[src/rtl/iro_pkg.sv]
// ---------------------------------------------------------------------------
// iro_pkg
// Shared definitions for the ring-oscillator frequency counter.
//   iro_state_e        : measurement FSM states (IDLE, ARM, GATE, DONE)
//   GATE_MIN_LOG2_DEF  : default log2 of the shortest gate window
//   BYTE_LO/MID/HI     : readout selectors for result bytes 0..2
//   STATUS_BYTE        : readout selector for the status byte
//   gate_cycles()      : gate window length in clk cycles for a gate_sel code
// ---------------------------------------------------------------------------
package iro_pkg;

    typedef enum logic [1:0] {
        IDLE = 2'd0,
        ARM  = 2'd1,
        GATE = 2'd2,
        DONE = 2'd3
    } iro_state_e;

    localparam int GATE_MIN_LOG2_DEF = 8;

    localparam logic [1:0] BYTE_LO     = 2'd0;
    localparam logic [1:0] BYTE_MID    = 2'd1;
    localparam logic [1:0] BYTE_HI     = 2'd2;
    localparam logic [1:0] STATUS_BYTE = 2'd3;

    // Gate window length: 2^(min_log2 + sel) clk cycles.
    function automatic logic [31:0] gate_cycles(input int unsigned min_log2,
                                                input logic [2:0]  sel);
        return 32'd1 << (min_log2 + 32'(sel));
    endfunction

endpackage

[src/rtl/iro_freq_counter_if.sv]
// ---------------------------------------------------------------------------
// iro_freq_counter_if
// Control and readout bundle of the frequency counter.
//   ena       : block enable (low forces IDLE)
//   start     : measurement request, rising edge detected inside the block
//   gate_sel  : gate window select, captured at start
//   byte_sel  : readout byte select
//   rd_data   : registered readout byte
//   valid     : result register holds a completed measurement
//   busy      : measurement in progress (ARM or GATE)
//   overflow  : latched count saturated
// master = the controlling side, slave = the counter.
// ---------------------------------------------------------------------------
interface iro_freq_counter_if;

    logic       ena;
    logic       start;
    logic [2:0] gate_sel;
    logic [1:0] byte_sel;
    logic [7:0] rd_data;
    logic       valid;
    logic       busy;
    logic       overflow;

    modport master (
        output ena, start, gate_sel, byte_sel,
        input  rd_data, valid, busy, overflow
    );

    modport slave (
        input  ena, start, gate_sel, byte_sel,
        output rd_data, valid, busy, overflow
    );

endinterface

[src/rtl/iro_sync.sv]
// ---------------------------------------------------------------------------
// iro_sync
// Flop-chain synchroniser followed by a history flop, producing a one-cycle
// pulse for every rising edge of the synchronised input.
//   clk, rst_n : clock and asynchronous active-low reset
//   async_in   : input to be synchronised / edge-detected
//   edge_pulse : high for one cycle after each rising edge of async_in
// With STAGES = 1 it serves as a plain registered rising-edge detector.
// ---------------------------------------------------------------------------
module iro_sync #(
    parameter int STAGES = 2
) (
    input  logic clk,
    input  logic rst_n,
    input  logic async_in,
    output logic edge_pulse
);

    logic [STAGES-1:0] chain_q;
    logic [STAGES-1:0] chain_d;
    logic              prev_q;
    logic              prev_d;

    // Shift written as a left shift so that STAGES = 1 needs no special case.
    always_comb begin
        chain_d = (chain_q << 1) | STAGES'(async_in);
        prev_d  = chain_q[STAGES-1];
    end

    // Chain and history flops sample every cycle regardless of FSM state.
    always_ff @(posedge clk or negedge rst_n) begin
        if (!rst_n) begin
            chain_q <= '0;
            prev_q  <= 1'b0;
        end else begin
            chain_q <= chain_d;
            prev_q  <= prev_d;
        end
    end

    assign edge_pulse = chain_q[STAGES-1] & ~prev_q;

endmodule

[src/rtl/iro_freq_counter.sv]
// ---------------------------------------------------------------------------
// iro_freq_counter
// Measures the frequency of one ring-oscillator phase by counting its rising
// edges over a programmable gate window of clk cycles, and latches the count
// as a result readable one byte at a time.
//   clk      : system clock
//   rst_n    : asynchronous active-low reset
//   osc_in   : asynchronous oscillator phase, frequency below clk/2
//   bus      : control/readout bundle (slave side), see iro_freq_counter_if
// Parameters:
//   CNT_W          : edge counter / result width (8..24)
//   GATE_MIN_LOG2  : log2 of the shortest gate window
//   SYNC_STAGES    : synchroniser depth on osc_in (>= 2)
// ---------------------------------------------------------------------------
module iro_freq_counter
    import iro_pkg::*;
#(
    parameter int CNT_W         = 20,
    parameter int GATE_MIN_LOG2 = GATE_MIN_LOG2_DEF,
    parameter int SYNC_STAGES   = 2
) (
    input  logic               clk,
    input  logic               rst_n,
    input  logic               osc_in,
    iro_freq_counter_if.slave  bus
);

    // Timer must hold 2^(GATE_MIN_LOG2+7) - 1 for the longest window.
    localparam int TMR_W = GATE_MIN_LOG2 + 7;
    localparam int ARM_W = (SYNC_STAGES > 1) ? $clog2(SYNC_STAGES) : 1;
    localparam logic [ARM_W-1:0] ARM_LAST = ARM_W'(SYNC_STAGES - 1);

    logic osc_edge;
    logic start_rise;

    iro_sync #(.STAGES(SYNC_STAGES)) u_osc_sync (
        .clk        (clk),
        .rst_n      (rst_n),
        .async_in   (osc_in),
        .edge_pulse (osc_edge)
    );

    iro_sync #(.STAGES(1)) u_start_edge (
        .clk        (clk),
        .rst_n      (rst_n),
        .async_in   (bus.start),
        .edge_pulse (start_rise)
    );

    iro_state_e         state_q,  state_d;
    logic [CNT_W-1:0]   cnt_q,    cnt_d;
    logic [CNT_W-1:0]   result_q, result_d;
    logic [TMR_W-1:0]   timer_q,  timer_d;
    logic [ARM_W-1:0]   arm_q,    arm_d;
    logic               valid_q,  valid_d;
    logic               busy_q,   busy_d;
    logic               ovf_q,    ovf_d;
    logic [7:0]         rd_q,     rd_d;
    logic [23:0]        result_ext;

    // Measurement FSM. ena low overrides everything and parks the block in
    // IDLE; result and valid are left alone so a finished measurement
    // survives, while an aborted one already cleared valid when it started.
    always_comb begin
        state_d  = state_q;
        cnt_d    = cnt_q;
        result_d = result_q;
        timer_d  = timer_q;
        arm_d    = arm_q;
        valid_d  = valid_q;
        ovf_d    = ovf_q;

        if (!bus.ena) begin
            state_d = IDLE;
        end else begin
            case (state_q)
                IDLE, DONE: begin
                    if (start_rise) begin
                        state_d = ARM;
                        cnt_d   = '0;
                        ovf_d   = 1'b0;
                        valid_d = 1'b0;
                        timer_d = TMR_W'(gate_cycles(GATE_MIN_LOG2, bus.gate_sel) - 32'd1);
                        arm_d   = ARM_LAST;
                    end
                end
                // Lets edges already inside the synchroniser drain uncounted.
                ARM: begin
                    if (arm_q == '0) begin
                        state_d = GATE;
                    end else begin
                        arm_d = arm_q - 1'b1;
                    end
                end
                // The edge in the timer==0 cycle is still counted, so the
                // window is exactly timer-load + 1 cycles long.
                GATE: begin
                    if (osc_edge) begin
                        if (&cnt_q) begin
                            ovf_d = 1'b1;
                        end else begin
                            cnt_d = cnt_q + 1'b1;
                        end
                    end
                    timer_d = timer_q - 1'b1;
                    if (timer_q == '0) begin
                        state_d  = DONE;
                        result_d = cnt_d;
                        valid_d  = 1'b1;
                    end
                end
                default: state_d = IDLE;
            endcase
        end

        busy_d = (state_d == ARM) || (state_d == GATE);
    end

    // Registered readout mux; result bytes above CNT_W read as zero.
    always_comb begin
        result_ext               = '0;
        result_ext[CNT_W-1:0]    = result_q;
        rd_d                     = '0;
        case (bus.byte_sel)
            BYTE_LO:     rd_d = result_ext[7:0];
            BYTE_MID:    rd_d = result_ext[15:8];
            BYTE_HI:     rd_d = result_ext[23:16];
            STATUS_BYTE: rd_d = {ovf_q, busy_q, valid_q, state_q, 3'b000};
            default:     rd_d = '0;
        endcase
    end

    // State and datapath registers.
    always_ff @(posedge clk or negedge rst_n) begin
        if (!rst_n) begin
            state_q  <= IDLE;
            cnt_q    <= '0;
            result_q <= '0;
            timer_q  <= '0;
            arm_q    <= '0;
            valid_q  <= 1'b0;
            busy_q   <= 1'b0;
            ovf_q    <= 1'b0;
            rd_q     <= '0;
        end else begin
            state_q  <= state_d;
            cnt_q    <= cnt_d;
            result_q <= result_d;
            timer_q  <= timer_d;
            arm_q    <= arm_d;
            valid_q  <= valid_d;
            busy_q   <= busy_d;
            ovf_q    <= ovf_d;
            rd_q     <= rd_d;
        end
    end

    assign bus.rd_data  = rd_q;
    assign bus.valid    = valid_q;
    assign bus.busy     = busy_q;
    assign bus.overflow = ovf_q;

endmodule

[src/flat_wrapper.sv]
// flat-port wrapper written by rule: the top's interface ports become plain ports
module iro_freq_counter_flat import iro_pkg::*;
#(
    parameter int CNT_W         = 20,
    parameter int GATE_MIN_LOG2 = GATE_MIN_LOG2_DEF,
    parameter int SYNC_STAGES   = 2
)
  (clk, rst_n, osc_in, bus_ena, bus_start, bus_gate_sel, bus_byte_sel, bus_rd_data, bus_valid, bus_busy, bus_overflow);
  iro_freq_counter_if bus_i ();
  input  logic clk;
  input  logic rst_n;
  input  logic osc_in;
  input wire logic [$bits(bus_i.ena)-1:0] bus_ena;
  input wire logic [$bits(bus_i.start)-1:0] bus_start;
  input wire logic [$bits(bus_i.gate_sel)-1:0] bus_gate_sel;
  input wire logic [$bits(bus_i.byte_sel)-1:0] bus_byte_sel;
  output wire logic [$bits(bus_i.rd_data)-1:0] bus_rd_data;
  output wire logic [$bits(bus_i.valid)-1:0] bus_valid;
  output wire logic [$bits(bus_i.busy)-1:0] bus_busy;
  output wire logic [$bits(bus_i.overflow)-1:0] bus_overflow;
  assign bus_i.ena = bus_ena;
  assign bus_i.start = bus_start;
  assign bus_i.gate_sel = bus_gate_sel;
  assign bus_i.byte_sel = bus_byte_sel;
  assign bus_rd_data = bus_i.rd_data;
  assign bus_valid = bus_i.valid;
  assign bus_busy = bus_i.busy;
  assign bus_overflow = bus_i.overflow;
  iro_freq_counter #(.CNT_W(CNT_W), .GATE_MIN_LOG2(GATE_MIN_LOG2), .SYNC_STAGES(SYNC_STAGES)) u_core (.clk(clk), .rst_n(rst_n), .osc_in(osc_in), .bus(bus_i));
endmodule
[config.mk]
export PLATFORM = ihp-sg13g2
export DESIGN_NAME = iro_freq_counter_flat
export DESIGN_NICKNAME = d
export VERILOG_FILES = /design/src/rtl/iro_pkg.sv /design/src/rtl/iro_freq_counter_if.sv /design/src/rtl/iro_sync.sv /design/src/rtl/iro_freq_counter.sv /design/src/flat_wrapper.sv
export SDC_FILE = /design/constraint.sdc
export NUM_CORES = 1
export LEC_CHECK = 0
export BUFFER_PORTS_ARGS = -buffer_cell sg13g2_buf_4
export CAP_MARGIN = 15
export CORE_ASPECT_RATIO = 1.25
export CORE_MARGIN = 20
export CORE_UTILIZATION = 39
export CTS_CLUSTER_SIZE = 5
export DETAILED_ROUTE_END_ITERATION = 6
export GPL_TIMING_DRIVEN = 0
export PLACE_DENSITY_LB_ADDON = 0.05
export SYNTH_ARGS = -nofsm -noshare
export SYNTH_HDL_FRONTEND = slang
export SYNTH_SLANG_ARGS = --single-unit
[constraint.sdc]
create_clock -name clk -period 1.25 [get_ports clk]
set_clock_uncertainty 0.1 [all_clocks]
set_input_delay 0.1875 -clock clk [delete_from_list [all_inputs] [get_ports clk]]
set_output_delay 0.1875 -clock clk [all_outputs]
set_load 0.01 [all_outputs]
After elaboration in Yosys (flattened, before gate mapping)
Index checks and enable logic that the tools add are counted.
- bits of input ports: 10
- register bits: 74
- output and inout bits: 11
- logic and storage cells: 70
- bitwise operators: 5
- reduce and logical (&&, ||, !) cells: 13
- mux-type cells: 21
- $add $sub $neg: 5
- shifts and indexed selects: 1
- equal/unequal tests: 12
- operators with widths (cell ; number):
    $mux 20 ; 3
    $pmux 20 s2 ; 1
    $pmux 8 s4 ; 1
    $shl 1x32->15 const A ; 1
    $pmux 15 s2 ; 1
    $sub 15x1->15 const B ; 2
    $add 20x1->20 const B ; 1
    $reduce_and 20->1 ; 1
    $logic_not 15->1 ; 1
    $mux 15 ; 1
    $eq 2x2->1 const B ; 5
    $reduce_and 3->1 ; 3
    $mux 2 ; 4
    $ne 2x1->1 const B ; 4
    $eq 2x1->1 const B ; 3
    $mux 1 ; 6
    $pmux 1 s2 ; 3
    $pmux 2 s3 ; 1
    $add 4x3->5 const A ; 1
    $reduce_and 5->1 ; 1
    $logic_not 2->1 ; 2
    $reduce_and 4->1 ; 1
    $reduce_bool 2->1 ; 2
    $and 1x1->1 ; 2
    other kinds (5) ; 6

Longest topological paths before layout
Gate-level depths: netlist of run 1.
- depth after elaboration: 7
- gate-level depth with buffers: 9
- mapped depth without buffers: 5

Cells and area by module
From an unflattened synthesis of run 1, not the netlist that was laid out.
- cell total of the unflattened synthesis: 476
- area total of the unflattened synthesis: 7494.2 um^2
- by module, submodules not included (module ; instances ; cells an instance ; sequential area each (um^2) ; area an instance (um^2)):
    iro_freq_counter ; 1 ; 469 ; 3380.2 ; 7223.8
    iro_sync at u_core.u_osc_sync ; 1 ; 4 ; 147.0 ; 159.7
    iro_sync at u_core.u_start_edge ; 1 ; 3 ; 98.0 ; 110.7

Worst setup path after synthesis of run 1
OpenSTA, ideal clock, no wires.
- path type: register -> register
- start point: reg u_core.timer_q[0]
- end point: reg u_core.result_q[14]
- library setup time: 123 ps
- stages on the path, launching flop included: 9
- arrival: 1115 ps
- path slack: -88 ps
- clock period less this slack: 1338 ps
- path buffers: 3
- cells stage by stage: dfrbpq_1 buf_8 nor3_2 nand4_1 buf_4 or4_1 buf_4 nor4_2 a21oi_1
- cells in the longest elaborated chain, start to end: 2
- RTL lines (element ; line ; source):
    start, declared ; iro_freq_counter.sv:53 ; logic [TMR_W-1:0] timer_q, timer_d;
    start signal, assigned ; iro_freq_counter.sv:149 ; timer_q <= timer_d;
    $logic_not 15->1 ; iro_freq_counter.sv:106 ; if (timer_q == '0) begin
    $reduce_and 3->1 (no source line) ; - ;
    end signal, assigned ; iro_freq_counter.sv:148 ; result_q <= result_d;
    end, declared ; iro_freq_counter.sv:52 ; logic [CNT_W-1:0] result_q, result_d;
Every way passes these cells.
A chain may end at the register's enable or synchronous reset.

Final worst setup path of run 1
- start point: reg u_core.timer_q[6]
- end point: reg u_core.result_q[14]
The elaborated chain is that of the path after synthesis.

==> flow_summary.ini, run 1 <==
[critical_path]
cp_max_fo = 7
setup_slack_on_the_worst_flop_to_flop_path_ps = -240
crit_path_end_kind = flip-flop
cp.required_ps = 1320
crit_arrival_ps = 1550
rr_endpoint = u_core.result_q[14]
crit_path_start_kind = flip-flop
crit_path_start = u_core.timer_q[6]
depth_of_the_worst_register_to_register_path = 8
worst_r2r_startpoint = u_core.timer_q[6]
path_class = reg -> reg

[sta]
finalHoldViolCount = 0
post-route-period-util = 1.19
slew_viol_final = 0
holdWs_ps = 24.2
finalSetupTns_ps = -6480
max_fanout_violation_count = 1
max-slew-margin-rel = 0.841
timing.final.crit_period_ps = 1490
unrepaired_setup_endpoints_after_global_routing = yes
worst_slew_pin_slew_ps = 398
max_clock_freq_mhz = 673
timing.final.ws_setup_ps = -236
finalSetupViolCount = 55

[floorplan]
die_x_um = 164
tapcell.inserted = 0
rows = 40
pin_count = 21
floorplan.die.height_um = 195
effective_utilization_at_floorplan = 0.400
die_area_um2 = 31800
design.core.area_um2 = 18700

[outcome]
violations = max-fanout violations, negative setup slack
run_status = complete, but fails checks

[cts]
htree_levels = 4
clock_pin_slew_reported_for_the_worst_setup_and_hold_paths_after_clock_tree_synthesis_ps = 30
clock_latency_ps = 290
clk_path_buf_depth = 2
cts_sinks = 74
tritoncts.num_buffers = 17
cts_tree = done
ctsRootBufferMaster = sg13g2_buf_8

[synth]
number_of_flip_flops_and_latches_in_the_synthesized_netlist = 74
ys_seq_area_frac = 0.486
synth_mux_area_frac = 0.0149
largest_family_of_logic_cells_by_synthesized_area = compound AO/OA/AOI/OAI gates
postSynthNetCount = 475
synthesized_area_fraction_occupied_by_ao_oa_aoi_and_oai_cells = 0.191
syn_avg_cell_area_um2 = 16.0
yosysWarningCount = 1
postSynthCellCount = 465
cell_area_synth_um2 = 7450
post_synthesis_simple_gate_area_fraction = 0.184
synthXorXnorAreaFrac = 0.0253
yosys.cell_types.count = 33
ys_dominant_reg_cell = sg13g2_dfrbpq_1

[route]
postRouteWirelength_um = 18500
detailroute.via_count = 4131
detail-route-antenna-nets = 0
drt-initial-drc-count = 308
wl_per_cell_um = 29.3
drt-pass1-iter-count = 4
route.detailed.drc = 0
avgViaCountPerCell = 6.54

[hold_path]
hold_class = in -> reg
hold-path-cell-count = 3
min_from = bus_byte_sel[0]
holdPathEnd = u_core.bus.rd_data[7]

[global_route]
grt_max_degree = 17
number_of_global_route_vias_before_repair = 3943
grt_pass1_wl_um = 27500
antenna_found_initial = 0
globalRoute.totalOverflow = 0
global_route.usage.total = 0.0777

[finish]
fin_area_um2 = 10600
layout_commonest_cell = sg13g2_buf_1
drive_above_1_share = 0.283
layout_common_cells = sg13g2_buf_1 (92), sg13g2_o21ai_1 (63), sg13g2_dfrbpq_1 (54)
finalNetCount = 638
num_antenna_cells = 0
area_growth_pct = 42.8

[placed_design]
detailed_place_hpwl_um = 12600
dpl_cell_area_um2 = 8010
setup_slack_placement_ps = -795
port_buffers = 17
gp_congestion = 0.484

[power]
vdd_drop_max_v = 0.0112
power.static_leakage_nw = 598
power_density_nw_per_um2 = 695
power.total_mw = 7.40

[flow_run]
maxCapViolCount = 0
==> synthesized netlist by cell type, drive strengths merged, types with 13 or more instances <==
cell type	n	area (um2)
dfrbpq	74	3630
o21ai	63	572
buf	46	503
inv	42	229
a21oi	33	299
a22oi	32	347
nand2	31	229
nor2	25	192
nand3	18	163
a21o	14	178
nand4	13	142
nor3	13	147
xnor2	13	189
==> state kept, by name (all words and copies together) (netlist names) <==
name,cells
u_core.bus.busy,1
u_core.state_q,2
u_core.bus.rd_data,8
u_core.bus.overflow,1
u_core.result_q,20
u_core.cnt_q,20
u_core.bus.valid,1
u_core.u_osc_sync.prev_q,1
u_core.u_start_edge.prev_q,1
u_core.timer_q,15
u_core.arm_q,1
u_core.u_osc_sync.chain_q,2
u_core.u_start_edge.chain_q,1
==> cell families after synthesis <==
family | count (synthesis)
compound gates | 144
simple gates | 141
xor+xnor | 13
buf+inv | 88
mux | 5
flops | 74
==> metrics by stage <==
stage | std cells | util
after floorplan | 465 | -
after global placement | 482 | 0.416
after detailed placement | 517 | 0.429
after CTS | 610 | 0.555
after global routing | 632 | 0.571
final | 632 | 0.571
==> worst max-delay path by stage <==
stage | end | slack [ps] | cells past startpoint
floorplan | u_core.result_q[18] | -60 | 8
global placement | u_core.cnt_q[11] | -320 | 6
detailed placement | u_core.result_q[10] | -800 | 11
CTS | u_core.result_q[14] | -240 | 8
global route | u_core.result_q[14] | -320 | 8
finish | u_core.result_q[14] | -240 | 8
==> timing repair <==
action,4_1_cts,5_1_grt
endpoints found under the hold margin,2,0
setup buffers,76,36
gates resized for setup,141,49
pin swaps,78,46
hold buffers,2,0
endpoints found under the setup margin,60,60
==> where the power goes <==
| part | internal (mW) | switching, mW |
|---|---|---|
| logic | 0.541 | 0.502 |
| registers | 3.46 | 0.143 |
| clock network | 1.93 | 0.826 |
==> layout make-up <==
cell class	instances	area (um2)
plain buffers	34	621
clock buffers	17	749
clock inverters	6	32.7
fillers	990	8010
inverters	42	241
multi-input cells	303	3260
flip-flops and latches	74	3660
repair buffers	156	2080
==> layer usage <==
metal	GRT usage	vias up	routed length (um)
Metal2	0.205	1915	9880
Metal4	0.00320	2	1260
Metal1	-	2016	-
Metal3	0.112	198	7390
Metal5	0	-	16
==> critical path, cell delays in order, from the launching register on <==
cell and delay, ps:
sg13g2_dfrbpq_2 200, sg13g2_nor4_2 180, sg13g2_nand4_1 130, sg13g2_buf_4 110
sg13g2_or4_1 200, sg13g2_buf_8 100, sg13g2_buf_16 80, sg13g2_nor4_2 190
sg13g2_a21oi_1 70
Note: power is estimated with default switching activity, not from simulation.
==> inputs of run 2 (changes only) <==
--- a/config.mk
+++ b/config.mk
@@ -9,7 +9,7 @@
 export CAP_MARGIN = 15
 export CORE_ASPECT_RATIO = 1.25
 export CORE_MARGIN = 20
-export CORE_UTILIZATION = 39
+export CORE_UTILIZATION = 55
 export CTS_CLUSTER_SIZE = 5
 export DETAILED_ROUTE_END_ITERATION = 6
 export GPL_TIMING_DRIVEN = 0
==> run 2 against run 1 <==
Net effect: first-iteration DRC count grew 35%; clock power is 40% lower; worst setup slack worse by 40 ps; combinational power increased by 11%; hold slack improved by 20 ps; global-route usage up 2.1 points; via count grew 7.2%; largest power group unchanged; core utilization increased by 24 points; the flow still finishes with violations (max-fanout violations, negative setup slack); power down 14%; highest routed layer is now Metal4.
==> flow_summary.ini, run 2 (synthesized netlist as in run 1, its figures left out) <==
[hold_path]
min_from = bus_gate_sel[1]
hold-path-cell-count = 4
holdPathEnd = u_core.timer_q[14]
hold_class = in -> reg

[sta]
post-route-period-util = 1.22
worst_slew_pin_slew_ps = 420
slew_viol_final = 0
max_fanout_violation_count = 1
finalHoldViolCount = 0
timing.final.crit_period_ps = 1530
holdWs_ps = 43.8
unrepaired_setup_endpoints_after_global_routing = yes
max-slew-margin-rel = 0.832
timing.final.ws_setup_ps = -276
finalSetupTns_ps = -8500
finalSetupViolCount = 54
max_clock_freq_mhz = 655

[power]
p_int_mw = 5.03
vdd_drop_max_v = 0.0109
pwr-share-clk = 0.257
power.static_leakage_nw = 265
pwr-share-comb = 0.179
power.switching_fraction = 0.213
power_density_nw_per_um2 = 610
sequentialPowerShare = 0.564
power.net_switching_mw = 1.36

[critical_path]
crit_path_end_kind = flip-flop
crit_path_start_kind = flip-flop
cp_max_fo = 6
crit_arrival_ps = 1640
crit_path_top_delay_cell = sg13g2_or4_1
path_class = reg -> reg
critical-path-top-cell-by-count = sg13g2_buf_8
path_cells = buf_8 > nor3_2 > nand4_1 > buf_4 > or4_1 > buf_8 > buf_16 > nor4_2 > a21oi_1
cp_slowest_stage_delay_ps = 210
rr_endpoint = u_core.result_q[14]
timing.critical_path.buf_inv = 4
cp.required_ps = 1360
setup_slack_on_the_worst_flop_to_flop_path_ps = -280
depth_of_the_worst_register_to_register_path = 9
worst_r2r_startpoint = u_core.timer_q[1]
worst_path_dominant_cell_family = simple AND/OR/NAND/NOR gates

[outcome]
run_status = complete, but fails checks
violations = max-fanout violations, negative setup slack

[route]
drt-initial-drc-count = 415
detailroute.via_count = 4430
postRouteWirelength_um = 19200
avgViaCountPerCell = 6.88
detail-route-antenna-nets = 0
drt-pass1-iter-count = 4
route.detailed.drc = 0
wl_per_cell_um = 29.8

[placed_design]
port_buffers = 17
place.detailed.instances = 517
dpl_cell_area_um2 = 8010
gp_congestion = 0.498
detailed_place_hpwl_um = 11500

[finish]
final_cells = 644
layout_common_cells = sg13g2_buf_1 (98), sg13g2_o21ai_1 (63), sg13g2_dfrbpq_1 (56)
finalNetCount = 650
num_antenna_cells = 0
drive_above_1_share = 0.278
area_growth_pct = 40.6
layout_commonest_cell = sg13g2_buf_1
biggest_regs = u_core.cnt_q (20), u_core.result_q (20), u_core.timer_q (15)
fin_area_um2 = 10500

[floorplan]
pin_count = 21
design.core.area_um2 = 12900
tapcell.inserted = 0
die_area_um2 = 24500
floorplan.die.height_um = 170
die_x_um = 144
rows = 33
effective_utilization_at_floorplan = 0.576

[cts]
tritoncts.num_buffers = 17
clk_path_buf_depth = 2
htree_levels = 4
clock_latency_ps = 330
cts_sinks = 74
clock_pin_slew_reported_for_the_worst_setup_and_hold_paths_after_clock_tree_synthesis_ps = 30
ctsRootBufferMaster = sg13g2_buf_4
cts_tree = done

[global_route]
globalRoute.totalOverflow = 0
global_route.usage.total = 0.0990
antenna_found_initial = 0
number_of_global_route_vias_before_repair = 3968
grt_pass1_wl_um = 27200
grt_max_degree = 17

[flow_run]
maxCapViolCount = 0
run 2: layer usage:
metal | vias to the layer above | wire length, um | part of all wire | GRT usage
Metal2 | 2119 | 9920 | 0.52 | 0.276
Metal5 | - | 0 | 0 | 0
Metal4 | 0 | 2010 | 0.10 | 0.00902
Metal3 | 265 | 7280 | 0.38 | 0.133
Metal1 | 2046 | - | - | -
run 2: per-stage QoR:
stage,setup WS (ps),power [mW],util
4_1_cts,-217,6.12,0.750
2_1_floorplan,-57.2,4.02,-
3_3_place_gp,-298,4.23,0.600
6_report,-276,6.39,0.810
3_5_place_dp,-784,4.29,0.619
5_1_grt,-326,6.60,0.810
run 2: power groups by stage:
| stage | sequential (mW) | combinational [mW] | clock [mW] |
|---|---|---|---|
| global placement | 3.57 | 0.654 | 0 |
| finish | 3.61 | 1.15 | 1.64 |
| floorplan | 3.56 | 0.459 | 0 |
| global route | 3.62 | 1.22 | 1.76 |
| CTS | 3.58 | 0.881 | 1.65 |
| detailed placement | 3.58 | 0.711 | 0 |
run 2: layout make-up:
type,count,area [um2]
flip-flops and latches,74,3660
multi-input cells,303,3250
fillers,454,2450
repair buffers,168,2270
plain buffers,34,653
clock buffers,17,392
inverters,42,230
clock inverters,6,32.7
run 2: worst max-delay path by stage:
stage | depth (start not counted) | slack [ps] | from | to
6_report | 9 | -280 | u_core.timer_q[1] | u_core.result_q[14]
5_1_grt | 9 | -330 | u_core.timer_q[6] | u_core.result_q[11]
4_1_cts | 10 | -220 | u_core.timer_q[0] | u_core.result_q[0]
3_5_place_dp | 11 | -780 | u_core.state_q[1] | u_core.result_q[11]
3_3_place_gp | 8 | -300 | u_core.state_q[1] | u_core.result_q[14]
2_1_floorplan | 8 | -60 | u_core.timer_q[0] | u_core.result_q[18]
run 2: tightest hold or removal path, stage by stage:
cell            delay (ps)
sg13g2_buf_4            70
sg13g2_nand4_1          50
sg13g2_o21ai_1          60
sg13g2_a21o_1           80
run 2: timing repair:
item / 4_1_cts / 5_1_grt
pin swaps: 69 / 53
setup buffers: 82 / 49
endpoints found under the hold margin: 5 / 1
setup endpoints to repair: 60 / 61
hold buffers: 4 / 1
resized for setup: 113 / 82
